This run uses the ASAP7 PDK with modified .lib files. The gates' delay, capacitance and power values were changed, so the results differ from those of the original ASAP7. The other PDK files (.lef, .gds, wire RC) are unchanged.

**src/rtl/otter_arb_pkg.sv**
```systemverilog
// Shared types for the OTTER data-memory arbiter.
//  arb_state_t   : arbiter FSM states
//  DBG_SIZE_WORD : access size the debug requester always uses (full word)
//  mem_req_t     : one memory-port request; used for the CPU side, the DBG
//                  side and the muxed port
//  dbg_to_req    : packs the debug fields into a full word request
package otter_arb_pkg;

  typedef enum logic [1:0] {
    S_CPU    = 2'd0,
    S_DBG_RD = 2'd1,
    S_DBG_WR = 2'd2
  } arb_state_t;

  localparam logic [1:0] DBG_SIZE_WORD = 2'b10;

  typedef struct packed {
    logic        rden;
    logic        we;
    logic [31:0] addr;
    logic [31:0] din;
    logic [1:0]  size;
    logic        sign;
  } mem_req_t;

  function automatic mem_req_t dbg_to_req(input logic        we,
                                          input logic [31:0] addr,
                                          input logic [31:0] din);
    mem_req_t r;
    r.rden = ~we;
    r.we   = we;
    r.addr = addr;
    r.din  = din;
    r.size = DBG_SIZE_WORD;
    r.sign = 1'b0;
    return r;
  endfunction

endpackage

```
**src/rtl/otter_starve_counter.sv**
```systemverilog
// Starvation guard for the debug requester.
// Counts consecutive cycles a debug request waits without a grant and flags
// starvation once the count reaches MAX_WAIT. The count saturates there.
// Ports:
//  CLK, RESET  clock, synchronous active-high reset
//  i_inc       debug request waiting this cycle (requested, not granted)
//  i_clr       request granted or withdrawn; restart the count
//  o_starve    count has reached MAX_WAIT
module otter_starve_counter
  import otter_arb_pkg::*;
#(
  parameter int CNT_W    = 4,
  parameter int MAX_WAIT = 8
) (
  input  logic CLK,
  input  logic RESET,
  input  logic i_inc,
  input  logic i_clr,
  output logic o_starve
);

  localparam logic [CNT_W-1:0] LP_MAX = CNT_W'(MAX_WAIT);

  logic [CNT_W-1:0] r_cnt;

  always_ff @(posedge CLK) begin
    if (RESET || i_clr) begin
      r_cnt <= '0;
    end else if (i_inc && (r_cnt < LP_MAX)) begin
      r_cnt <= r_cnt + CNT_W'(1);
    end
  end

  // With MAX_WAIT = 0 this is constantly high: every request is forced.
  assign o_starve = (r_cnt >= LP_MAX);

endmodule

```
**src/rtl/otter_dmem_arbiter.sv**
```systemverilog
// Data-memory port 2 arbiter between the pipeline MEM stage (CPU) and a
// debug/loader requester (DBG). CPU has priority; DBG takes idle cycles.
// Optional macro OTTER_ARB_STARVE_EN adds a starvation guard that forces a DBG
// slot after MAX_WAIT waiting cycles and stalls the CPU for that one cycle.
// Ports:
//  CLK, RESET                      clock, synchronous active-high reset
//  cpu_rden/we/addr/din/size/sign  CPU request from EX/MEM
//  cpu_dout                        read data to MEM/WB (MEM_DOUT2 passthrough)
//  cpu_stall                       freeze the pipeline this cycle
//  dbg_req/we/addr/din             DBG request, held until dbg_ack
//  dbg_ack                         DBG access issued this cycle
//  dbg_rdata/dbg_rvalid            registered DBG read data and its strobe
//  MEM_*2, MEM_SIZE, MEM_SIGN      memory port 2 request; MEM_DOUT2 read data
module otter_dmem_arbiter
  import otter_arb_pkg::*;
#(
  parameter int MAX_WAIT = 8,
  parameter int CNT_W    = 4
) (
  input  logic        CLK,
  input  logic        RESET,
  input  logic        cpu_rden,
  input  logic        cpu_we,
  input  logic [31:0] cpu_addr,
  input  logic [31:0] cpu_din,
  input  logic [1:0]  cpu_size,
  input  logic        cpu_sign,
  output logic [31:0] cpu_dout,
  output logic        cpu_stall,
  input  logic        dbg_req,
  input  logic        dbg_we,
  input  logic [31:0] dbg_addr,
  input  logic [31:0] dbg_din,
  output logic        dbg_ack,
  output logic [31:0] dbg_rdata,
  output logic        dbg_rvalid,
  output logic        MEM_RDEN2,
  output logic        MEM_WE2,
  output logic [31:0] MEM_ADDR2,
  output logic [31:0] MEM_DIN2,
  output logic [1:0]  MEM_SIZE,
  output logic        MEM_SIGN,
  input  logic [31:0] MEM_DOUT2
);

  arb_state_t  r_state;
  arb_state_t  w_next_state;
  mem_req_t    w_cpu_req;
  mem_req_t    w_dbg_req;
  mem_req_t    w_port;
  logic        w_cpu_act;
  logic        w_starve;
  logic        w_grant;
  logic [31:0] r_dbg_rdata;
  logic        r_dbg_rvalid;

  assign w_cpu_act = cpu_rden | cpu_we;
  assign w_cpu_req = '{rden: cpu_rden, we: cpu_we, addr: cpu_addr,
                       din: cpu_din, size: cpu_size, sign: cpu_sign};
  assign w_dbg_req = dbg_to_req(dbg_we, dbg_addr, dbg_din);

`ifdef OTTER_ARB_STARVE_EN
  otter_starve_counter #(
    .CNT_W    (CNT_W),
    .MAX_WAIT (MAX_WAIT)
  ) u_starve (
    .CLK      (CLK),
    .RESET    (RESET),
    .i_inc    (dbg_req & ~w_grant),
    .i_clr    (w_grant | ~dbg_req),
    .o_starve (w_starve)
  );
`else
  // No forced slots: DBG only ever gets CPU-idle cycles.
  logic w_unused_cfg;
  assign w_starve     = 1'b0;
  assign w_unused_cfg = (MAX_WAIT == 0) ^ (CNT_W == 0);
`endif

  always_ff @(posedge CLK) begin
    if (RESET) begin
      r_state      <= S_CPU;
      r_dbg_rvalid <= 1'b0;
      r_dbg_rdata  <= '0;
    end else begin
      r_state      <= w_next_state;
      // Memory answers one cycle after the DBG read was issued.
      r_dbg_rvalid <= (r_state == S_DBG_RD);
      if (r_state == S_DBG_RD) begin
        r_dbg_rdata <= MEM_DOUT2;
      end
    end
  end

  always_comb begin
    w_next_state = r_state;
    w_grant      = 1'b0;
    case (r_state)
      S_CPU: begin
        w_grant = ~RESET & dbg_req & (~w_cpu_act | w_starve);
        if (w_grant) begin
          w_next_state = dbg_we ? S_DBG_WR : S_DBG_RD;
        end
      end
      // One cycle back to the CPU after every DBG access; enforces spacing.
      S_DBG_RD, S_DBG_WR: w_next_state = S_CPU;
      default:            w_next_state = S_CPU;
    endcase
    w_port = w_grant ? w_dbg_req : w_cpu_req;
  end

  assign MEM_RDEN2  = w_port.rden;
  assign MEM_WE2    = w_port.we;
  assign MEM_ADDR2  = w_port.addr;
  assign MEM_DIN2   = w_port.din;
  assign MEM_SIZE   = w_port.size;
  assign MEM_SIGN   = w_port.sign;

  assign cpu_dout   = MEM_DOUT2;
  assign dbg_ack    = w_grant;
  assign dbg_rdata  = r_dbg_rdata;
  assign dbg_rvalid = r_dbg_rvalid;

`ifdef OTTER_ARB_STARVE_EN
  // The stalled CPU access stays in EX/MEM and is reissued next cycle.
  assign cpu_stall  = w_grant & w_cpu_act;
`else
  assign cpu_stall  = 1'b0;
`endif

endmodule

```
**config.mk**
```make
export PLATFORM = asap7
export DESIGN_NAME = otter_dmem_arbiter
export DESIGN_NICKNAME = d
export VERILOG_FILES = /design/src/rtl/otter_arb_pkg.sv /design/src/rtl/otter_starve_counter.sv /design/src/rtl/otter_dmem_arbiter.sv
export SDC_FILE = /design/constraint.sdc
export NUM_CORES = 1
export LEC_CHECK = 0
export BUFFER_PORTS_ARGS = -buffer_cell BUFx3_ASAP7_75t_R
export CAP_MARGIN = 20
export CORE_MARGIN = 1
export CORE_UTILIZATION = 30
export CORNER = TC
export CTS_BUF_LIST = BUFx2_ASAP7_75t_R
export DETAILED_ROUTE_END_ITERATION = 6
export PLACE_DENSITY = 0.66
export SLEW_MARGIN = 20
export SYNTH_ARGS = -nofsm -noshare
export SYNTH_HDL_FRONTEND = slang
export SYNTH_SLANG_ARGS = --single-unit
export TC_NLDM_LIB_FILES = /design/modified/asap7sc7p5t_AO_RVT_TT_nldm_211120.lib /design/modified/asap7sc7p5t_INVBUF_RVT_TT_nldm_220122.lib /design/modified/asap7sc7p5t_OA_RVT_TT_nldm_211120.lib /design/modified/asap7sc7p5t_SIMPLE_RVT_TT_nldm_211120.lib /design/modified/asap7sc7p5t_SEQ_RVT_TT_nldm_220123.lib
```
**constraint.sdc**
```tcl
# times in ps, capacitances in fF
create_clock -name CLK -period 240 [get_ports CLK]
set_input_delay 48 -clock CLK [delete_from_list [all_inputs] [get_ports CLK]]
set_output_delay 48 -clock CLK [all_outputs]
set_load 1 [all_outputs]
```
**asap7_excerpts/config.mk**
```make
# From asap7/config.mk (excerpt)
# The design's config.mk overrides what is set with ?=.
export DONT_USE_CELLS          = *x1p*_ASAP7* *xp*_ASAP7*
export DONT_USE_CELLS          += SDF* ICG*
export IO_PLACER_H             ?= M4
export IO_PLACER_V             ?= M5
export PLACE_DENSITY ?= 0.60
export MIN_ROUTING_LAYER       ?= M2
export MIN_CLK_ROUTING_LAYER   ?= M4
export MAX_ROUTING_LAYER       ?= M7
```
**asap7_excerpts/tech.lef**
```lef
# From asap7/lef/asap7_tech_1x_201209.lef (excerpt)
LAYER M2
  TYPE ROUTING ;
  DIRECTION HORIZONTAL ;
  WIDTH 0.018 ;
  PITCH 0.045 0.036 ;
END M2
LAYER M3
  TYPE ROUTING ;
  DIRECTION VERTICAL ;
  PITCH 0.036 ;
  WIDTH 0.018 ;
END M3
LAYER M4
  TYPE ROUTING ;
  DIRECTION HORIZONTAL ;
  PITCH 0.048 ;
  WIDTH 0.024 ;
END M4
LAYER M5
  TYPE ROUTING ;
  DIRECTION VERTICAL ;
  PITCH 0.048 ;
  WIDTH 0.024 ;
END M5
LAYER M6
  TYPE ROUTING ;
  DIRECTION HORIZONTAL ;
  PITCH 0.064 ;
  WIDTH 0.032 ;
END M6
LAYER M7
  TYPE ROUTING ;
  DIRECTION VERTICAL ;
  PITCH 0.064 ;
  WIDTH 0.032 ;
  TYPE ROUTING ;
  DIRECTION VERTICAL ;
END M7
# From asap7/lef/asap7sc7p5t_28_R_1x_220121a.lef (excerpt)
SITE asap7sc7p5t
  CLASS CORE ;
  SIZE 0.054 BY 0.270 ;
END asap7sc7p5t
```
**asap7_excerpts/setRC.tcl**
```tcl
# From asap7/setRC.tcl (excerpt)
# Resistance in kohm and capacitance in fF, per um of wire. Final timing uses extracted values instead.
set_layer_rc -layer M2 -resistance 4.62311E-02 -capacitance 1.84542E-01
set_layer_rc -layer M3 -resistance 3.63251E-02 -capacitance 1.53955E-01
set_layer_rc -layer M4 -resistance 2.03083E-02 -capacitance 1.89434E-01
set_layer_rc -layer M5 -resistance 1.93005E-02 -capacitance 1.71593E-01
set_layer_rc -layer M6 -resistance 1.18619E-02 -capacitance 1.76146E-01
set_layer_rc -layer M7 -resistance 1.25311E-02 -capacitance 1.47030E-01
set_wire_rc -signal -resistance 3.23151E-02 -capacitance 1.73323E-01
set_wire_rc -clock -resistance 5.13971E-02 -capacitance 1.44549E-01
```
**asap7_excerpts/modified/cells.lib**
```liberty
/* modified .lib (not the original values) */
/* An excerpt, not the whole library; the values are the modified ones that the flow read. It holds,
   for a selection of cell families, the type with the most instances after synthesis of the first
   run. Some cells of the worst setup path after synthesis of the first run are included. Delay
   tables are given for some arcs of that path, cut to the rows and columns near its slews and
   loads. Further tables are examples, with their first few index points only. All files have the
   units and conditions of the first. Other cells, attributes and tables are omitted. */
/* /design/modified/asap7sc7p5t_AO_RVT_TT_nldm_211120.lib (modified) */
library (asap7sc7p5t_AO_RVT_TT_nldm_211120) {
  delay_model : table_lookup;
  capacitive_load_unit (1,ff);
  leakage_power_unit : "1pW";
  time_unit : "1ps";
  voltage_unit : "1V";
  input_threshold_pct_fall : 50;
  input_threshold_pct_rise : 50;
  nom_voltage : 0.7;
  output_threshold_pct_fall : 50;
  output_threshold_pct_rise : 50;
  slew_lower_threshold_pct_fall : 10;
  slew_lower_threshold_pct_rise : 10;
  slew_upper_threshold_pct_fall : 90;
  slew_upper_threshold_pct_rise : 90;
  lu_table_template (delay_template_7x7_x1) {
    variable_1 : input_net_transition;
    variable_2 : total_output_net_capacitance;
  }
  cell (AO21x1_ASAP7_75t_R) {
    area : 0.08748;
    leakage_power () {
      value : 249.946;
    }
    pin (Y) {
      direction : output;
      function : "(A1 * A2) + (B)";
      max_capacitance : 46.08;
    }
    pin (A1) {
      direction : input;
      capacitance : 0.745074;
    }
    pin (A2) {
      direction : input;
      capacitance : 0.763827;
    }
    pin (B) {
      direction : input;
      capacitance : 0.764788;
    }
  }
  cell (AO21x2_ASAP7_75t_R) {
    area : 0.10206;
    pin (Y) {
      direction : output;
      function : "(A1 * A2) + (B)";
      max_capacitance : 92.16;
      timing () {
        related_pin : "A2";
        timing_sense : positive_unate;
        timing_type : combinational;
        cell_fall (delay_template_7x7_x1) {
          index_1 ("5, 10");
          index_2 ("1.44, 2.88");
          values ( \
            "21.1819, 24.2842", \
            "22.4607, 25.585" \
          );
        }
      }
    }
    pin (A1) {
      direction : input;
      capacitance : 0.745494;
    }
    pin (A2) {
      direction : input;
      capacitance : 0.766212;
    }
    pin (B) {
      direction : input;
      capacitance : 0.767078;
    }
  }
}
/* /design/modified/asap7sc7p5t_INVBUF_RVT_TT_nldm_220122.lib (modified) */
library (asap7sc7p5t_INVBUF_RVT_TT_nldm_211120) {
  lu_table_template (delay_template_7x7_x1) {
    variable_1 : input_net_transition;
    variable_2 : total_output_net_capacitance;
  }
  power_lut_template (power_template_7x7_x1) {
    variable_1 : input_transition_time;
    variable_2 : total_output_net_capacitance;
  }
  cell (BUFx2_ASAP7_75t_R) {
    area : 0.0729;
    leakage_power () {
      value : 306.958;
    }
    pin (Y) {
      direction : output;
      function : "A";
      max_capacitance : 92.16;
      internal_power () {
        related_pin : "A";
        rise_power (power_template_7x7_x1) {
          index_1 ("5, 10");
          index_2 ("1.44, 2.88, 5.76");
          values ( \
            "0.253738, 0.265872, 0.276829", \
            "0.248416, 0.259543, 0.271951" \
          );
        }
      }
    }
    pin (A) {
      direction : input;
      capacitance : 0.625106;
    }
  }
  cell (BUFx6f_ASAP7_75t_R) {
    area : 0.1458;
    pin (Y) {
      direction : output;
      function : "A";
      max_capacitance : 184.32;
      timing () {
        related_pin : "A";
        timing_sense : positive_unate;
        timing_type : combinational;
        cell_rise (delay_template_7x7_x1) {
          index_1 ("10, 20, 40, 80");
          index_2 ("2.88, 5.76");
          values ( \
            "11.3297, 12.9971", \
            "13.6106, 15.2712", \
            "17.0501, 18.7616", \
            "21.74, 23.5318" \
          );
        }
      }
    }
    pin (A) {
      direction : input;
      capacitance : 1.40736;
    }
  }
  cell (INVx1_ASAP7_75t_R) {
    area : 0.04374;
    leakage_power () {
      value : 127.897;
    }
    pin (Y) {
      direction : output;
      function : "!A";
      max_capacitance : 46.08;
      timing () {
        related_pin : "A";
        timing_sense : negative_unate;
        timing_type : combinational;
        cell_rise (delay_template_7x7_x1) {
          index_1 ("5, 10");
          index_2 ("0.72, 1.44, 2.88");
          values ( \
            "5.18036, 7.38094, 11.6816", \
            "6.52452, 8.71193, 12.9847" \
          );
        }
      }
    }
    pin (A) {
      direction : input;
      capacitance : 0.638526;
    }
  }
}
/* /design/modified/asap7sc7p5t_OA_RVT_TT_nldm_211120.lib (modified) */
library (asap7sc7p5t_OA_RVT_TT_nldm_211120) {
  lu_table_template (delay_template_7x7_x1) {
    variable_1 : input_net_transition;
    variable_2 : total_output_net_capacitance;
  }
  cell (OA211x2_ASAP7_75t_R) {
    area : 0.11664;
    leakage_power () {
      value : 202.811;
    }
    pin (Y) {
      direction : output;
      function : "(A1 * B * C) + (A2 * B * C)";
      max_capacitance : 92.16;
      timing () {
        related_pin : "A1";
        timing_sense : positive_unate;
        timing_type : combinational;
        cell_rise (delay_template_7x7_x1) {
          index_1 ("5, 10, 20");
          index_2 ("1.44, 2.88, 5.76");
          values ( \
            "13.5456, 15.7013, 19.3005", \
            "14.2711, 16.4295, 20.0244", \
            "15.8647, 18.0153, 21.5997" \
          );
        }
      }
    }
    pin (A1) {
      direction : input;
      capacitance : 0.434402;
    }
    pin (A2) {
      direction : input;
      capacitance : 0.460048;
    }
    pin (B) {
      direction : input;
      capacitance : 0.350493;
    }
    pin (C) {
      direction : input;
      capacitance : 0.359964;
    }
  }
}
/* /design/modified/asap7sc7p5t_SIMPLE_RVT_TT_nldm_211120.lib (modified) */
library (asap7sc7p5t_SIMPLE_RVT_TT_nldm_211120) {
  lu_table_template (delay_template_7x7_x1) {
    variable_1 : input_net_transition;
    variable_2 : total_output_net_capacitance;
  }
  power_lut_template (power_template_7x7_x1) {
    variable_1 : input_transition_time;
    variable_2 : total_output_net_capacitance;
  }
  cell (AND5x1_ASAP7_75t_R) {
    area : 0.11664;
    leakage_power () {
      value : 222.922;
    }
    pin (Y) {
      direction : output;
      function : "(A * B * C * D * E)";
      max_capacitance : 368.64;
      timing () {
        related_pin : "A";
        timing_sense : positive_unate;
        timing_type : combinational;
        cell_rise (delay_template_7x7_x1) {
          index_1 ("5, 10, 20");
          index_2 ("5.76, 11.52, 23.04");
          values ( \
            "30.2852, 43.2279, 68.3458", \
            "30.8956, 43.8307, 68.9706", \
            "32.1649, 45.1182, 70.24" \
          );
        }
      }
      internal_power () {
        related_pin : "E";
        rise_power (power_template_7x7_x1) {
          index_1 ("5, 10, 20");
          index_2 ("5.76, 11.52");
          values ( \
            "0.215089, 0.220282", \
            "0.211861, 0.217092", \
            "0.206813, 0.212332" \
          );
        }
      }
    }
    pin (A) {
      direction : input;
      capacitance : 0.597927;
    }
    pin (B) {
      direction : input;
      capacitance : 0.542488;
    }
    pin (C) {
      direction : input;
      capacitance : 0.541411;
    }
    pin (D) {
      direction : input;
      capacitance : 0.543081;
    }
    pin (E) {
      direction : input;
      capacitance : 0.585828;
    }
  }
  cell (NAND2x1_ASAP7_75t_R) {
    area : 0.08748;
    leakage_power () {
      value : 238.125;
    }
    pin (Y) {
      direction : output;
      function : "(!A) + (!B)";
      max_capacitance : 46.08;
      timing () {
        related_pin : "B";
        timing_sense : negative_unate;
        timing_type : combinational;
        cell_fall (delay_template_7x7_x1) {
          index_1 ("5, 10");
          index_2 ("0.72, 1.44");
          values ( \
            "5.87007, 7.79379", \
            "7.32936, 9.24705" \
          );
        }
      }
    }
    pin (A) {
      direction : input;
      capacitance : 1.18822;
    }
    pin (B) {
      direction : input;
      capacitance : 1.1884;
    }
  }
  cell (NOR2x1_ASAP7_75t_R) {
    area : 0.08748;
    leakage_power () {
      value : 126.377;
    }
    pin (Y) {
      direction : output;
      function : "(!A * !B)";
      max_capacitance : 46.08;
      timing () {
        related_pin : "A";
        timing_sense : negative_unate;
        timing_type : combinational;
        cell_rise (delay_template_7x7_x1) {
          index_1 ("5, 10, 20");
          index_2 ("0.72, 1.44");
          values ( \
            "6.55228, 8.53302", \
            "7.6138, 9.61018", \
            "9.2992, 11.5207" \
          );
        }
      }
    }
    pin (A) {
      direction : input;
      capacitance : 0.981333;
    }
    pin (B) {
      direction : input;
      capacitance : 0.996836;
    }
  }
  cell (OR3x1_ASAP7_75t_R) {
    area : 0.08748;
    leakage_power () {
      value : 140.277;
    }
    pin (Y) {
      direction : output;
      function : "(A) + (B) + (C)";
      max_capacitance : 46.08;
    }
    pin (A) {
      direction : input;
      capacitance : 0.514613;
    }
    pin (B) {
      direction : input;
      capacitance : 0.481164;
    }
    pin (C) {
      direction : input;
      capacitance : 0.481413;
    }
  }
  cell (OR5x1_ASAP7_75t_R) {
    area : 0.11664;
    pin (Y) {
      direction : output;
      function : "(A) + (B) + (C) + (D) + (E)";
      max_capacitance : 46.08;
      timing () {
        related_pin : "E";
        timing_sense : positive_unate;
        timing_type : combinational;
        cell_fall (delay_template_7x7_x1) {
          index_1 ("5, 10");
          index_2 ("0.72, 1.44");
          values ( \
            "36.3426, 39.9886", \
            "37.2241, 40.8408" \
          );
        }
      }
    }
    pin (A) {
      direction : input;
      capacitance : 0.449495;
    }
    pin (B) {
      direction : input;
      capacitance : 0.40861;
    }
    pin (C) {
      direction : input;
      capacitance : 0.407165;
    }
    pin (D) {
      direction : input;
      capacitance : 0.407713;
    }
    pin (E) {
      direction : input;
      capacitance : 0.440171;
    }
  }
  cell (TIELOx1_ASAP7_75t_R) {
    area : 0.04374;
    leakage_power () {
      value : 3.98997;
    }
    pin (L) {
      direction : output;
      function : "0";
    }
  }
}
/* /design/modified/asap7sc7p5t_SEQ_RVT_TT_nldm_220123.lib (modified) */
library (asap7sc7p5t_SEQ_RVT_TT_nldm_220123) {
  lu_table_template (delay_template_7x7) {
    variable_1 : input_net_transition;
    variable_2 : total_output_net_capacitance;
  }
  power_lut_template (passive_power_template_7x1) {
    variable_1 : input_transition_time;
  }
  cell (DFFHQNx1_ASAP7_75t_R) {
    area : 0.2916;
    leakage_power () {
      value : 353.795;
    }
    pin (QN) {
      direction : output;
      function : "IQN";
      max_capacitance : 46.08;
      timing () {
        related_pin : "CLK";
        timing_sense : non_unate;
        timing_type : rising_edge;
        cell_rise (delay_template_7x7) {
          index_1 ("5, 10, 20");
          index_2 ("0.72, 1.44");
          values ( \
            "41.2593, 45.5475", \
            "42.7779, 47.0709", \
            "45.6452, 49.9395" \
          );
        }
      }
    }
    pin (CLK) {
      direction : input;
      capacitance : 0.564936;
      internal_power () {
        when : "(!D * !QN)";
        fall_power (passive_power_template_7x1) {
          index_1 ("5, 10");
          values ( \
            "0.791895, 0.787159" \
          );
        }
      }
    }
    pin (D) {
      direction : input;
      capacitance : 0.664998;
    }
    ff (IQN,IQNN) {
      clocked_on : "CLK";
      next_state : "!D";
    }
  }
}
```
(results with the modified .lib)
* Yosys cells after proc, flatten, opt, wreduce, memory -nomap -nowiden
Index checks and enable logic that the tools add are counted.
** Storage, ports and cells
- Flip-flop bits (word level) :: 35
- Latch bits :: 0
- RAM bits :: 0
- Memory bits (read-only) :: 0
- Input bits :: 169
- Output and inout bits :: 136
- Word-level logic and storage cells :: 16
- Memories kept :: 0
** Operators by class
- Add/sub/neg operators :: 0
- Multiply operators :: 0
- Div/mod/pow operators :: 0
- $lt $le $gt $ge :: 0
- Equal/unequal tests :: 1
- Shift-type cells :: 0
- Mux-type cells :: 3
- Bitwise operators :: 7
- Reduce and logical (&&, ||, !) cells :: 2
** Operator list (number)
- $mux 69 :: 1
- $not 1->1 :: 4
- $and 1x1->1 :: 2
- $eq 2x1->1 const B :: 1
- $logic_not 2->1 :: 1
- $mux 2 :: 1
- $reduce_or 2->1 :: 1
- $mux 1 :: 1
- $or 1x1->1 :: 1

* Depth between registers and ports, before layout
Gate-level depths: netlist of the first run.
- Depth after elaboration :: 5
- Mapped depth :: 7
- Gate-level depth less buffers :: 4

* Worst setup path before layout of the first run
Ideal clock, no wire load.
- Path type :: reg-to-output
- Start :: reg r_state[0]
- End :: out MEM_ADDR2[10]
- Arrival time :: 168.1 ps
- Data required time :: 192.0 ps
- Slack :: 23.9 ps
- Stages on the path, launching flop included :: 8
- Path buffers :: 4
- Cells stage by stage :: DFFHQNx1 -> BUFx6f -> NAND2x1 -> OR5x1 -> BUFx3 -> BUFx12f -> BUFx12f -> AO21x2
** Between the ends
- Longest elaborated chain between the ends :: 3
** RTL lines
- start: declaration :: RTL line otter_dmem_arbiter.sv:46 : arb_state_t r_state;
- start signal: assignment :: RTL line otter_dmem_arbiter.sv:86 : r_state <= w_next_state;
- $logic_not 2->1 :: RTL line otter_dmem_arbiter.sv:98 : case (r_state)
- $mux 1 :: RTL line otter_dmem_arbiter.sv:98
- $mux 69 :: RTL line otter_dmem_arbiter.sv:109 : w_port = w_grant ? w_dbg_req : w_cpu_req;
- end: declaration :: RTL line otter_dmem_arbiter.sv:39 : output logic [31:0] MEM_ADDR2,
Every way passes these cells.

* Final worst setup path of the first run
- Start :: reg r_state[1]
- End :: out MEM_ADDR2[23]
Same word-level chain as after synthesis.

* Use of the excerpt's cells after synthesis of the first run
** Instances and area
- BUFx2 :: number 103, area of all instances 7.509 µm²
- AND5x1 :: number 64, area of all instances 7.465 µm²
- AO21x1 :: number 38, area of all instances 3.324 µm²
- INVx1 :: number 38, area of all instances 1.662 µm²
- DFFHQNx1 :: number 35, area of all instances 10.206 µm²
- OA211x2 :: number 32, area of all instances 3.732 µm²
- OR3x1 :: number 32, area of all instances 2.799 µm²
- AO21x2 :: number 28, area of all instances 2.858 µm²
- BUFx6f :: number 1, area of all instances 0.146 µm²
- OR5x1 :: number 1, area of all instances 0.117 µm²
- NAND2x1 :: number 1, area of all instances 0.087 µm²
- NOR2x1 :: number 1, area of all instances 0.087 µm²
- TIELOx1 :: number 1, area of all instances 0.044 µm²
- types not in the excerpt (6) :: number 17, area of all instances 2.187 µm²
- total :: number 392, area of all instances 42.224 µm²

* Slew, load and delay along the worst setup path after synthesis of the first run
Ideal clock, no wire load.
** Start of the path
- Path type :: reg-to-output
- Launch clock arrival :: 0.0 ps
** Arc by arc
- DFFHQNx1 :: arc CLK -> QN, edges rise -> rise, slew at the input 0.0 ps, fanout 1, load capacitance 1.41 fF, arc delay 43.8 ps
- BUFx6f :: arc A -> Y, edges rise -> rise, slew at the input 21.5 ps, fanout 8, load capacitance 5.25 fF, arc delay 15.2 ps
- NAND2x1 :: arc B -> Y, edges rise -> fall, slew at the input 8.5 ps, fanout 1, load capacitance 0.44 fF, arc delay 6.1 ps
- OR5x1 :: arc E -> Y, edges fall -> fall, slew at the input 9.1 ps, fanout 1, load capacitance 0.74 fF, arc delay 37.1 ps
- BUFx3 :: arc A -> Y, edges fall -> fall, slew at the input 13.0 ps, fanout 4, load capacitance 4.95 fF, arc delay 16.8 ps
- BUFx12f :: arc A -> Y, edges fall -> fall, slew at the input 10.9 ps, fanout 10, load capacitance 15.20 fF, arc delay 15.2 ps
- BUFx12f :: arc A -> Y, edges fall -> fall, slew at the input 10.0 ps, fanout 10, load capacitance 7.66 fF, arc delay 13.1 ps
- AO21x2 :: arc A2 -> Y, edges fall -> fall, slew at the input 6.7 ps, fanout 1, load capacitance 1.00 fF, arc delay 20.7 ps
** End of the path
- Arrival time :: 168.1 ps
- Data required time :: 192.0 ps
- Slack :: 23.9 ps

(results with the modified .lib)
==> results.py, run 1 <==
metrics = {
    "timing": {
        "min_period_ps": 267,
        "fin_crit_sh": 1.11,
        "rsz0062_at_grt": "true",
        "slew_violations": 0,
        "tightest_slew_ps": 111,
        "whs_ps": 18.5,
        "hold_viol": 0,
        "setup_ws_ps": -27.2,
        "setup_viol": 70,
        "max_freq_mhz": 3740,
        "max_slew_margin": 0.654,
        "fin_skew_ps": 2.43,
    },
    "worst_setup_path": {
        "path_delay_family": "simple AND/OR/NAND/NOR gates",
        "cpMaxStageDelayCell": "DFFHQNx1",
        "worst-path-buf-inv": 3,
        "cp.arrival_ps": 219,
        "cp.depth": 6,
        "reg2reg_depth": 7,
        "crit_chain": "NAND2x1 -> OR5x2 -> BUFx6f -> BUFx16f -> AO21x2 -> BUFx3",
        "start_kind": "flip-flop",
        "critPathKind": "flip-flop to output port",
        "required_ps": 192,
        "slowest_delay_ps": 54,
        "critical_path.max_fanout": 11,
        "crit_path_end_kind": "output port",
    },
    "placement": {
        "place_ws_ps": 5.95,
        "gp_congestion": 0.590,
        "portBuffers": 303,
        "place_hpwl_um": 1290,
        "dp.cells": 680,
    },
    "pwr": {
        "leakage_nw": 152,
        "ir_worst_vdd_v": 0.00298,
        "clockPowerShare": 0.184,
        "switching_share": 0.235,
        "switching_power_mw": 0.145,
        "p_seq_frac": 0.396,
        "power_density_nw_per_um2": 9320,
        "comb_power_share": 0.420,
        "intPower_mw": 0.473,
    },
    "grt": {
        "gr-total-overflow": 0,
        "grt_max_degree": 66,
        "grt_pass1_wl_um": 2440,
        "grtUsageTotal": 0.0978,
        "grt_pass1_vias": 4643,
    },
    "clock_tree": {
        "clk-insertion-delay-late_ps": 36,
        "cts_sinks": 35,
        "cts_buffers": 5,
        "root_buffer": "BUFx2",
        "cts_tree": "built",
        "htree_levels": 2,
        "cts.clk_slew.worst_paths_ps": 26,
        "cts_max_path_buffers": 2,
    },
    "final_layout": {
        "layout.cells.non_filler": 699,
        "area_growth_pct": 57.2,
        "final_nets": 781,
        "antenna_cells": 0,
        "finalCoreUtilization": 0.483,
        "drive_gt1_frac": 0.657,
    },
    "die": {
        "coreArea_um2": 137,
        "start_util": 0.308,
        "die_w_um": 13.9,
        "die-area_um2": 192,
        "pin_count": 305,
        "die_y_um": 13.9,
        "rows": 43,
    },
    "synth": {
        "netlist_instances": 392,
        "synth_top_area_cell": "DFFHQNx1",
        "yosysSeqAreaShare": 0.242,
        "synth_area_leaders": "DFFHQNx1 (24%), BUFx2 (18%), AND5x1 (18%)",
        "synth.net_count": 561,
        "async_reset_ff_frac": 0,
        "synth_top_area_share": 0.242,
        "ys_warn_count": 1,
        "ys_ff_latch": 35,
        "synth_cell_types": 19,
        "synthesis.area_um2": 42.2,
        "synth_flop_cell": "DFFHQNx1",
        "syn_avg_cell_area_um2": 0.108,
    },
    "route": {
        "drt-total-wl_um": 1670,
        "firstDrtPassIters": 3,
        "drc": 0,
        "vias": 4930,
        "via_per_inst": 7.05,
        "wire_per_inst_um": 2.39,
        "drtIter0Drc": 198,
        "postRouteAntennaNets": 0,
    },
    "status": {
        "status": "complete, but fails checks",
        "violations": "setup timing",
    },
    "min_path": {
        "hold_path_depth": 2,
        "hp-class": "primary input to flip-flop",
    },
    "run": {
        "maxCapViolations": 0,
    },
}
cell type report:
class	count	area, um^2
Tap cell	86	2.51
Clock inverter	2	0.175
Fill cell	751	70.9
Inverter	39	1.78
Timing Repair Buffer	325	30.0
Tie cell	1	0.0437
Clock buffer	6	0.437
Multi-Input combinational cell	205	21.2
Sequential cell	35	10.2
power groups by stage:
stage                     registers [mW]  logic, mW  clock network [mW]
after CTS                          0.245      0.260               0.117
after floorplan                    0.255      0.104                   0
after global routing               0.245      0.267               0.122
after global placement             0.255      0.251                   0
after detailed placement           0.255      0.252                   0
final                              0.245      0.260               0.114
Yosys cell counts (all sizes together) (6+ instances only):
| cell type | n |
|---|---|
| DFFHQN | 35 |
| AO21 | 66 |
| INV | 39 |
| OR3 | 32 |
| BUF | 112 |
| AND2 | 6 |
| AND5 | 64 |
| OA211 | 32 |
state kept, by name (all words and copies together), names as in the netlist:
register    flops
r_state         2
dbg_rvalid      1
dbg_rdata      32
cells by family (layout without fill, tap and decap cells):
family                 Yosys count  in the layout  synth area share
AND/OR/NAND/NOR                107            107             0.267
AO/OA/AOI/OAI                   98             98             0.235
buffers and inverters          151            372             0.256
flip-flops                      35             35             0.242
other                            1              1           0.00104
repair_timing:
item | 4_1_cts | 5_1_grt
endpoints found under the setup margin | 70 | 70
endpoints found under the hold margin | 0 | 0
pin swaps | 11 | 5
resized for setup | 19 | 4
hold buffers | 0 | 0
setup buffers | 5 | 0
cloned | 5 | 2
path summary, 6_finish.rpt:
check / startpoint / end / slack (ps)
worst max-delay path: r_state[1]$_SDFFE_PP0P_ / MEM_ADDR2[23] / -27
worst min-delay path: dbg_we / r_state[1]$_SDFFE_PP0P_ / 19
worst max register to register: r_state[1]$_SDFFE_PP0P_ / r_state[1]$_SDFFE_PP0P_ / 59
worst min register to register: dbg_rdata[6]$_SDFFE_PP0P_ / dbg_rdata[6]$_SDFFE_PP0P_ / 52
stage by stage:
stage	area, um^2	power (mW)	setup TNS (ps)
final	66.4	0.619	-1637
after floorplan	42.2	0.360	0
after global routing	66.4	0.634	-2126
after detailed placement	63.7	0.507	0
after CTS	66.3	0.622	-1488
after global placement	63.7	0.506	0
placed cells by master, fill, tap and decap left out, drive strengths merged:
cell,Yosys,layout
AND3,1,1
TIELO,1,1
AND2,6,6
INV,39,41
OR2,1,1
OR5,1,1
AND5,64,64
NOR2,1,1
DFFHQN,35,35
BUF,112,331
OA211,32,32
AO21,66,66
NAND2,1,1
OR3,32,32
routing by layer:
layer  up-vias  routed length, um  share of wire  GRT usage
M1        1820                  -              -          -
M2        2396                545           0.33      0.204
M3         488                691           0.41      0.174
M4         218                223           0.13     0.0439
M5           4                211           0.13     0.0649
M6           4                  0              0          0
M7           -                  0              0          0
(Power assumes the default switching activity.)
==> run 2: changes to the inputs <==
==> constraint.sdc (replaced) <==
# times in ps, capacitances in fF
create_clock -name CLK -period 280 [get_ports CLK]
set_input_delay 56 -clock CLK [delete_from_list [all_inputs] [get_ports CLK]]
set_output_delay 56 -clock CLK [all_outputs]
set_load 1 [all_outputs]
(results with the modified .lib)
==> run 2 against run 1 <==
The flow now finishes without violations. Utilization is 1.3 points lower. Sequential share of layout area is 0.44 points higher. Global-route usage is 0.33 points lower. First-iteration DRC count is 35% lower. Cell count is 1.4% lower. Register-to-register slack better by 27 ps. Routed wire length is 3.9% lower. Clock-buffer cell count stayed put. Combinational power is 17% lower. Worst hold slack better by 6.4 ps. Via count is 1.4% lower. Clock skew is 1.6 ps higher.
==> results.py, run 2 (synthesized netlist as in run 1, its figures left out) <==
metrics = {
    "timing": {
        "fin_skew_ps": 3.99,
        "min_period_ps": 277,
        "max_freq_mhz": 3610,
        "slew_violations": 0,
        "setup_viol": 0,
        "fin_crit_sh": 0.990,
        "tightest_slew_ps": 159,
        "rsz0062_at_grt": "true",
        "max_slew_margin": 0.504,
        "whs_ps": 24.9,
        "hold_viol": 0,
    },
    "pwr": {
        "leakage_nw": 141,
        "power_density_nw_per_um2": 8120,
        "ir_worst_vdd_v": 0.00187,
        "power_mw": 0.524,
    },
    "min_path": {
        "hold_path_depth": 2,
        "hp-class": "primary input to flip-flop",
        "hold-path-endpoint": "r_state[1]$_SDFFE_PP0P_",
        "worstHoldStart": "dbg_we",
    },
    "final_layout": {
        "antenna_cells": 0,
        "layout.cells.non_filler": 689,
        "largest_reg_flops": 32,
        "drive_gt1_frac": 0.650,
        "mostFrequentLayoutCells": "BUFx3 (310), AND5x1 (64), AO21x1 (38)",
        "finalCoreUtilization": 0.470,
        "mostFrequentLayoutCell": "BUFx3",
        "final_nets": 771,
        "area_growth_pct": 52.8,
    },
    "grt": {
        "grtUsageTotal": 0.0945,
        "grt_pass1_vias": 4569,
        "grt_pass1_wl_um": 2370,
        "gr-total-overflow": 0,
        "grt_max_degree": 96,
    },
    "placement": {
        "dp.cells": 677,
        "portBuffers": 303,
        "gp_congestion": 0.581,
        "place_hpwl_um": 1290,
    },
    "route": {
        "via_per_inst": 7.05,
        "postRouteAntennaNets": 0,
        "vias": 4859,
        "firstDrtPassIters": 4,
        "wire_per_inst_um": 2.33,
        "drt-total-wl_um": 1610,
        "drtIter0Drc": 128,
        "drc": 0,
    },
    "worst_setup_path": {
        "start_kind": "flip-flop",
        "r2r_start": "r_state[1]$_SDFFE_PP0P_",
        "cpMaxStageDelayCell": "DFFHQNx1",
        "crit_path_end_kind": "output port",
        "cp_common_cell": "BUFx3",
        "required_ps": 224,
        "reg2reg_depth": 4,
        "worst-path-buf-inv": 3,
        "slowest_delay_ps": 60,
        "cp.arrival_ps": 221,
        "path_delay_family": "flip-flops",
        "rrSetupSlack_ps": 86,
        "cp.depth": 6,
        "crit_chain": "NAND2x1 -> OR5x1 -> BUFx3 -> BUFx12f -> AO21x2 -> BUFx3",
        "rr_endpoint": "dbg_rdata[31]$_SDFFE_PP0P_",
        "critPathKind": "flip-flop to output port",
        "critical_path.max_fanout": 23,
    },
    "clock_tree": {
        "htree_levels": 2,
        "clk-insertion-delay-late_ps": 38,
        "cts.clk_slew.worst_paths_ps": 28,
        "cts_max_path_buffers": 2,
        "root_buffer": "BUFx2",
        "cts_sinks": 35,
        "cts_buffers": 5,
        "cts_tree": "built",
    },
    "die": {
        "coreArea_um2": 137,
        "rows": 43,
        "die_y_um": 13.9,
        "pin_count": 305,
        "die_w_um": 13.9,
        "die-area_um2": 192,
        "start_util": 0.308,
    },
    "status": {
        "status": "finished, final reports clean",
    },
    "run": {
        "maxCapViolations": 0,
    },
}
run 2: changes by cell type in the layout (fill, tap and decap cells not counted):
cell	delta
BUFx4f	+1
BUFx16f	-3
OR5x1	+1
OR5x2	-1
BUFx3	-2
BUFx2	-1
INVx5	-1
BUFx6f	-5
INVx4	+1
run 2: area by class of cell:
class                   instances  area, um^2
well taps                      86        2.51
multi-input cells             205        21.2
clock inverters                 2       0.175
flip-flops and latches         35        10.2
fillers                       749        72.8
inverters                      39        1.76
clock buffers                   6       0.437
tie cells                       1      0.0437
repair buffers                315        28.2
run 2: how the worst max path moves through the flow:
stage / slack (ps) / endpoint / startpoint
3_5_place_dp: 36 / MEM_ADDR2[14] / r_state[1]$_SDFFE_PP0P_
3_3_place_gp: 36 / MEM_ADDR2[24] / dbg_req
6_report: 3 / MEM_ADDR2[6] / r_state[0]$_SDFFE_PP0P_
4_1_cts: 4 / MEM_ADDR2[0] / r_state[1]$_SDFFE_PP0P_
5_1_grt: -3 / MEM_ADDR2[12] / r_state[0]$_SDFFE_PP0P_
2_1_floorplan: 56 / MEM_ADDR2[10] / r_state[0]$_SDFFE_PP0P_
run 2: routing by layer:
layer | global-route usage | vias to the layer above | routed length, um
M1 | - | 1800 | -
M2 | 0.190 | 2350 | 509
M3 | 0.169 | 479 | 666
M4 | 0.0445 | 222 | 213
M5 | 0.0659 | 4 | 218
M6 | 0 | 4 | 0
M7 | 0 | - | 0
run 2: repair_timing:
item / CTS / global route
pin swaps: 1 / 7
setup buffers: 1 / 1
endpoints found under the setup margin: 67 / 53
hold buffers: 0 / 0
cloned: 0 / 2
gates resized for setup: 2 / 8
run 2: stage by stage:
stage	setup slack, ps	instance area [um^2]	TNS [ps]
2_1_floorplan	55.9	42.2	0
3_3_place_gp	36.0	63.1	0
3_5_place_dp	35.6	63.1	0
4_1_cts	4.05	63.9	0
5_1_grt	-3.45	64.5	-58.0
6_report	2.71	64.5	0
run 2: power breakdown:
group / internal [mW] / switching [mW] / total, mW
registers: 0.209 / 0.000966 / 0.210
logic: 0.153 / 0.0624 / 0.216
clock network: 0.0384 / 0.0603 / 0.0987
run 2: worst reg2reg max path, stage by stage (launching register included):
cell and delay (ps):
DFFHQNx1 53, BUFx3 18, INVx1 62, OR3x1 40
OA211x2 14
==> run 3: changes to the inputs <==
--- a/config.mk
+++ b/config.mk
@@ -5,14 +5,17 @@
 export SDC_FILE = /design/constraint.sdc
 export NUM_CORES = 1
 export LEC_CHECK = 0
-export BUFFER_PORTS_ARGS = -buffer_cell BUFx3_ASAP7_75t_R
 export CAP_MARGIN = 20
+export CELL_PAD_IN_SITES_DETAIL_PLACEMENT = 0
+export CELL_PAD_IN_SITES_GLOBAL_PLACEMENT = 1
 export CORE_MARGIN = 1
 export CORE_UTILIZATION = 30
 export CORNER = TC
 export CTS_BUF_LIST = BUFx2_ASAP7_75t_R
 export DETAILED_ROUTE_END_ITERATION = 6
-export PLACE_DENSITY = 0.66
+export DONT_BUFFER_PORTS = 1
+export PLACE_DENSITY_LB_ADDON = 0.1
+export REMOVE_ABC_BUFFERS = 1
 export SLEW_MARGIN = 20
 export SYNTH_ARGS = -nofsm -noshare
 export SYNTH_HDL_FRONTEND = slang
(results with the modified .lib)
==> run 3 against run 2 <==
Sequential power about the same. Critical endpoint is now MEM_ADDR2[27]. Power down 29%. Clock-buffer cell count unchanged. Critical path type unchanged. Worst hold slack worse by 12 ps. Via count down 30%. Critical path depth shrank 2. Combinational power decreased by 68%.
==> results.py, run 3 (synthesized netlist as in run 1, its figures left out) <==
metrics = {
    "status": {
        "status": "finished, final reports clean",
    },
    "placement": {
        "portBuffers": 0,
        "dp.cells": 377,
        "place_hpwl_um": 946,
        "gp_congestion": 0.566,
    },
    "timing": {
        "tightest_slew_ps": 159,
        "max_slew_margin": 0.504,
        "fin_crit_sh": 0.968,
        "slew_violations": 0,
        "hold_viol": 0,
        "rsz0062_at_grt": "false",
        "min_period_ps": 271,
        "setup_viol": 0,
        "max_freq_mhz": 3690,
        "fin_skew_ps": 2.49,
    },
    "die": {
        "die_w_um": 13.9,
        "rows": 43,
        "pin_count": 305,
        "coreArea_um2": 137,
        "start_util": 0.308,
        "die_y_um": 13.9,
        "die-area_um2": 192,
    },
    "route": {
        "drc": 0,
        "wire_per_inst_um": 3.32,
        "vias": 3421,
        "firstDrtPassIters": 4,
        "drtIter0Drc": 76,
        "drt-total-wl_um": 1280,
        "via_per_inst": 8.86,
        "postRouteAntennaNets": 0,
    },
    "final_layout": {
        "seq_area_um2": 10.2,
        "antenna_cells": 0,
        "mostFrequentLayoutCells": "AND5x1 (64), AO21x1 (38), INVx1 (37)",
        "area_growth_pct": -10.8,
        "final_nets": 468,
        "drive_gt1_frac": 0.300,
        "largest_reg_flops": 32,
        "finalCoreUtilization": 0.274,
        "fill_cells": 657,
        "multi_input_area_um2": 21.2,
        "mostFrequentLayoutCell": "AND5x1",
        "layout.cells.non_filler": 386,
    },
    "clock_tree": {
        "cts_max_path_buffers": 2,
        "cts_buffers": 5,
        "clk-insertion-delay-late_ps": 37,
        "root_buffer": "BUFx2",
        "cts_sinks": 35,
        "cts-hold-fix-buffers": 0,
        "cts_tree": "built",
        "htree_levels": 2,
        "cts.clk_slew.worst_paths_ps": 24,
    },
    "worst_setup_path": {
        "critical_path.max_fanout": 15,
        "cp.arrival_ps": 215,
        "start_kind": "flip-flop",
        "critPathKind": "flip-flop to output port",
        "cpMaxStageDelayCell": "OR5x2",
        "crit_chain": "NAND2x1 -> OR5x2 -> BUFx3 -> AO21x2",
        "crit_path_end_kind": "output port",
        "slowest_delay_ps": 57,
        "required_ps": 224,
    },
    "pwr": {
        "ir_worst_vdd_v": 0.00184,
        "power_density_nw_per_um2": 9830,
        "leakage_nw": 62.3,
        "power_mw": 0.370,
    },
    "min_path": {
        "hp-class": "primary input to flip-flop",
    },
    "grt": {
        "grt_pass1_vias": 3155,
        "grt_pass1_wl_um": 1810,
        "grt_max_degree": 66,
        "gr-total-overflow": 0,
        "grtUsageTotal": 0.0740,
    },
    "run": {
        "maxCapViolations": 0,
    },
}
run 3: worst paths after layout:
kind | startpoint | endpoint | slack, ps | cells after the start
setup reg to reg | r_state[1]$_SDFFE_PP0P_ | dbg_rdata[11]$_SDFFE_PP0P_ | 87 | 4
hold / removal | dbg_we | r_state[1]$_SDFFE_PP0P_ | 13 | 1
setup / recovery | r_state[1]$_SDFFE_PP0P_ | MEM_ADDR2[27] | 9 | 4
hold reg to reg | dbg_rdata[10]$_SDFFE_PP0P_ | dbg_rdata[10]$_SDFFE_PP0P_ | 55 | 2
run 3: worst max-delay path, delay by kind of cell, from the launching register on:
kind / cells / cell delay, ps
buffers and inverters: 1 / 27
flip-flops: 1 / 54
AND/OR/NAND/NOR: 2 / 67
AO/OA/AOI/OAI: 1 / 27
run 3: what timing repair did:
| item | in CTS | in global routing |
|---|---|---|
| setup buffers | 1 | 0 |
| resized for setup | 2 | 1 |
| hold endpoints to repair | 0 | 0 |
| setup endpoints to repair | 65 | 23 |
run 3: report_power, final:
group,total (mW),switching [mW],leakage (nW),internal (mW)
registers,0.210,0.000891,11.9,0.209
logic,0.0685,0.0327,49.3,0.0358
clock network,0.0919,0.0568,1.18,0.0350
total,0.370,0.0904,62.3,0.280
run 3: layout make-up:
type / count / area share
Clock buffer: 6 / 0.0116
Multi-Input combinational cell: 205 / 0.564
Clock inverter: 2 / 0.00310
Inverter: 39 / 0.0468
Timing Repair Buffer: 12 / 0.0360
Sequential cell: 35 / 0.271
Tie cell: 1 / 0.00116
Tap cell: 86 / 0.0666
run 3: metal layers:
| metal | GRT usage | vias to the layer above | wire (um) |
|---|---|---|---|
| M5 | 0.0432 | 2 | 160 |
| M7 | 0 | - | 0 |
| M3 | 0.124 | 359 | 486 |
| M1 | - | 1194 | - |
| M6 | 0 | 2 | 0 |
| M2 | 0.152 | 1654 | 450 |
| M4 | 0.0499 | 210 | 182 |
run 3: per-stage QoR:
step / setup TNS [ps] / hold slack [ps] / setup WS (ps) / cell area [um^2]
final: 0 / 13.4 / 9.08 / 37.7
after detailed placement: 0 / 53.7 / 37.1 / 36.9
after floorplan: -9356 / 51.4 / -137 / 33.2
after global placement: 0 / 53.6 / 37.3 / 36.9
after CTS: 0 / 11.2 / 2.80 / 37.7
after global routing: 0 / 9.69 / 1.23 / 37.7
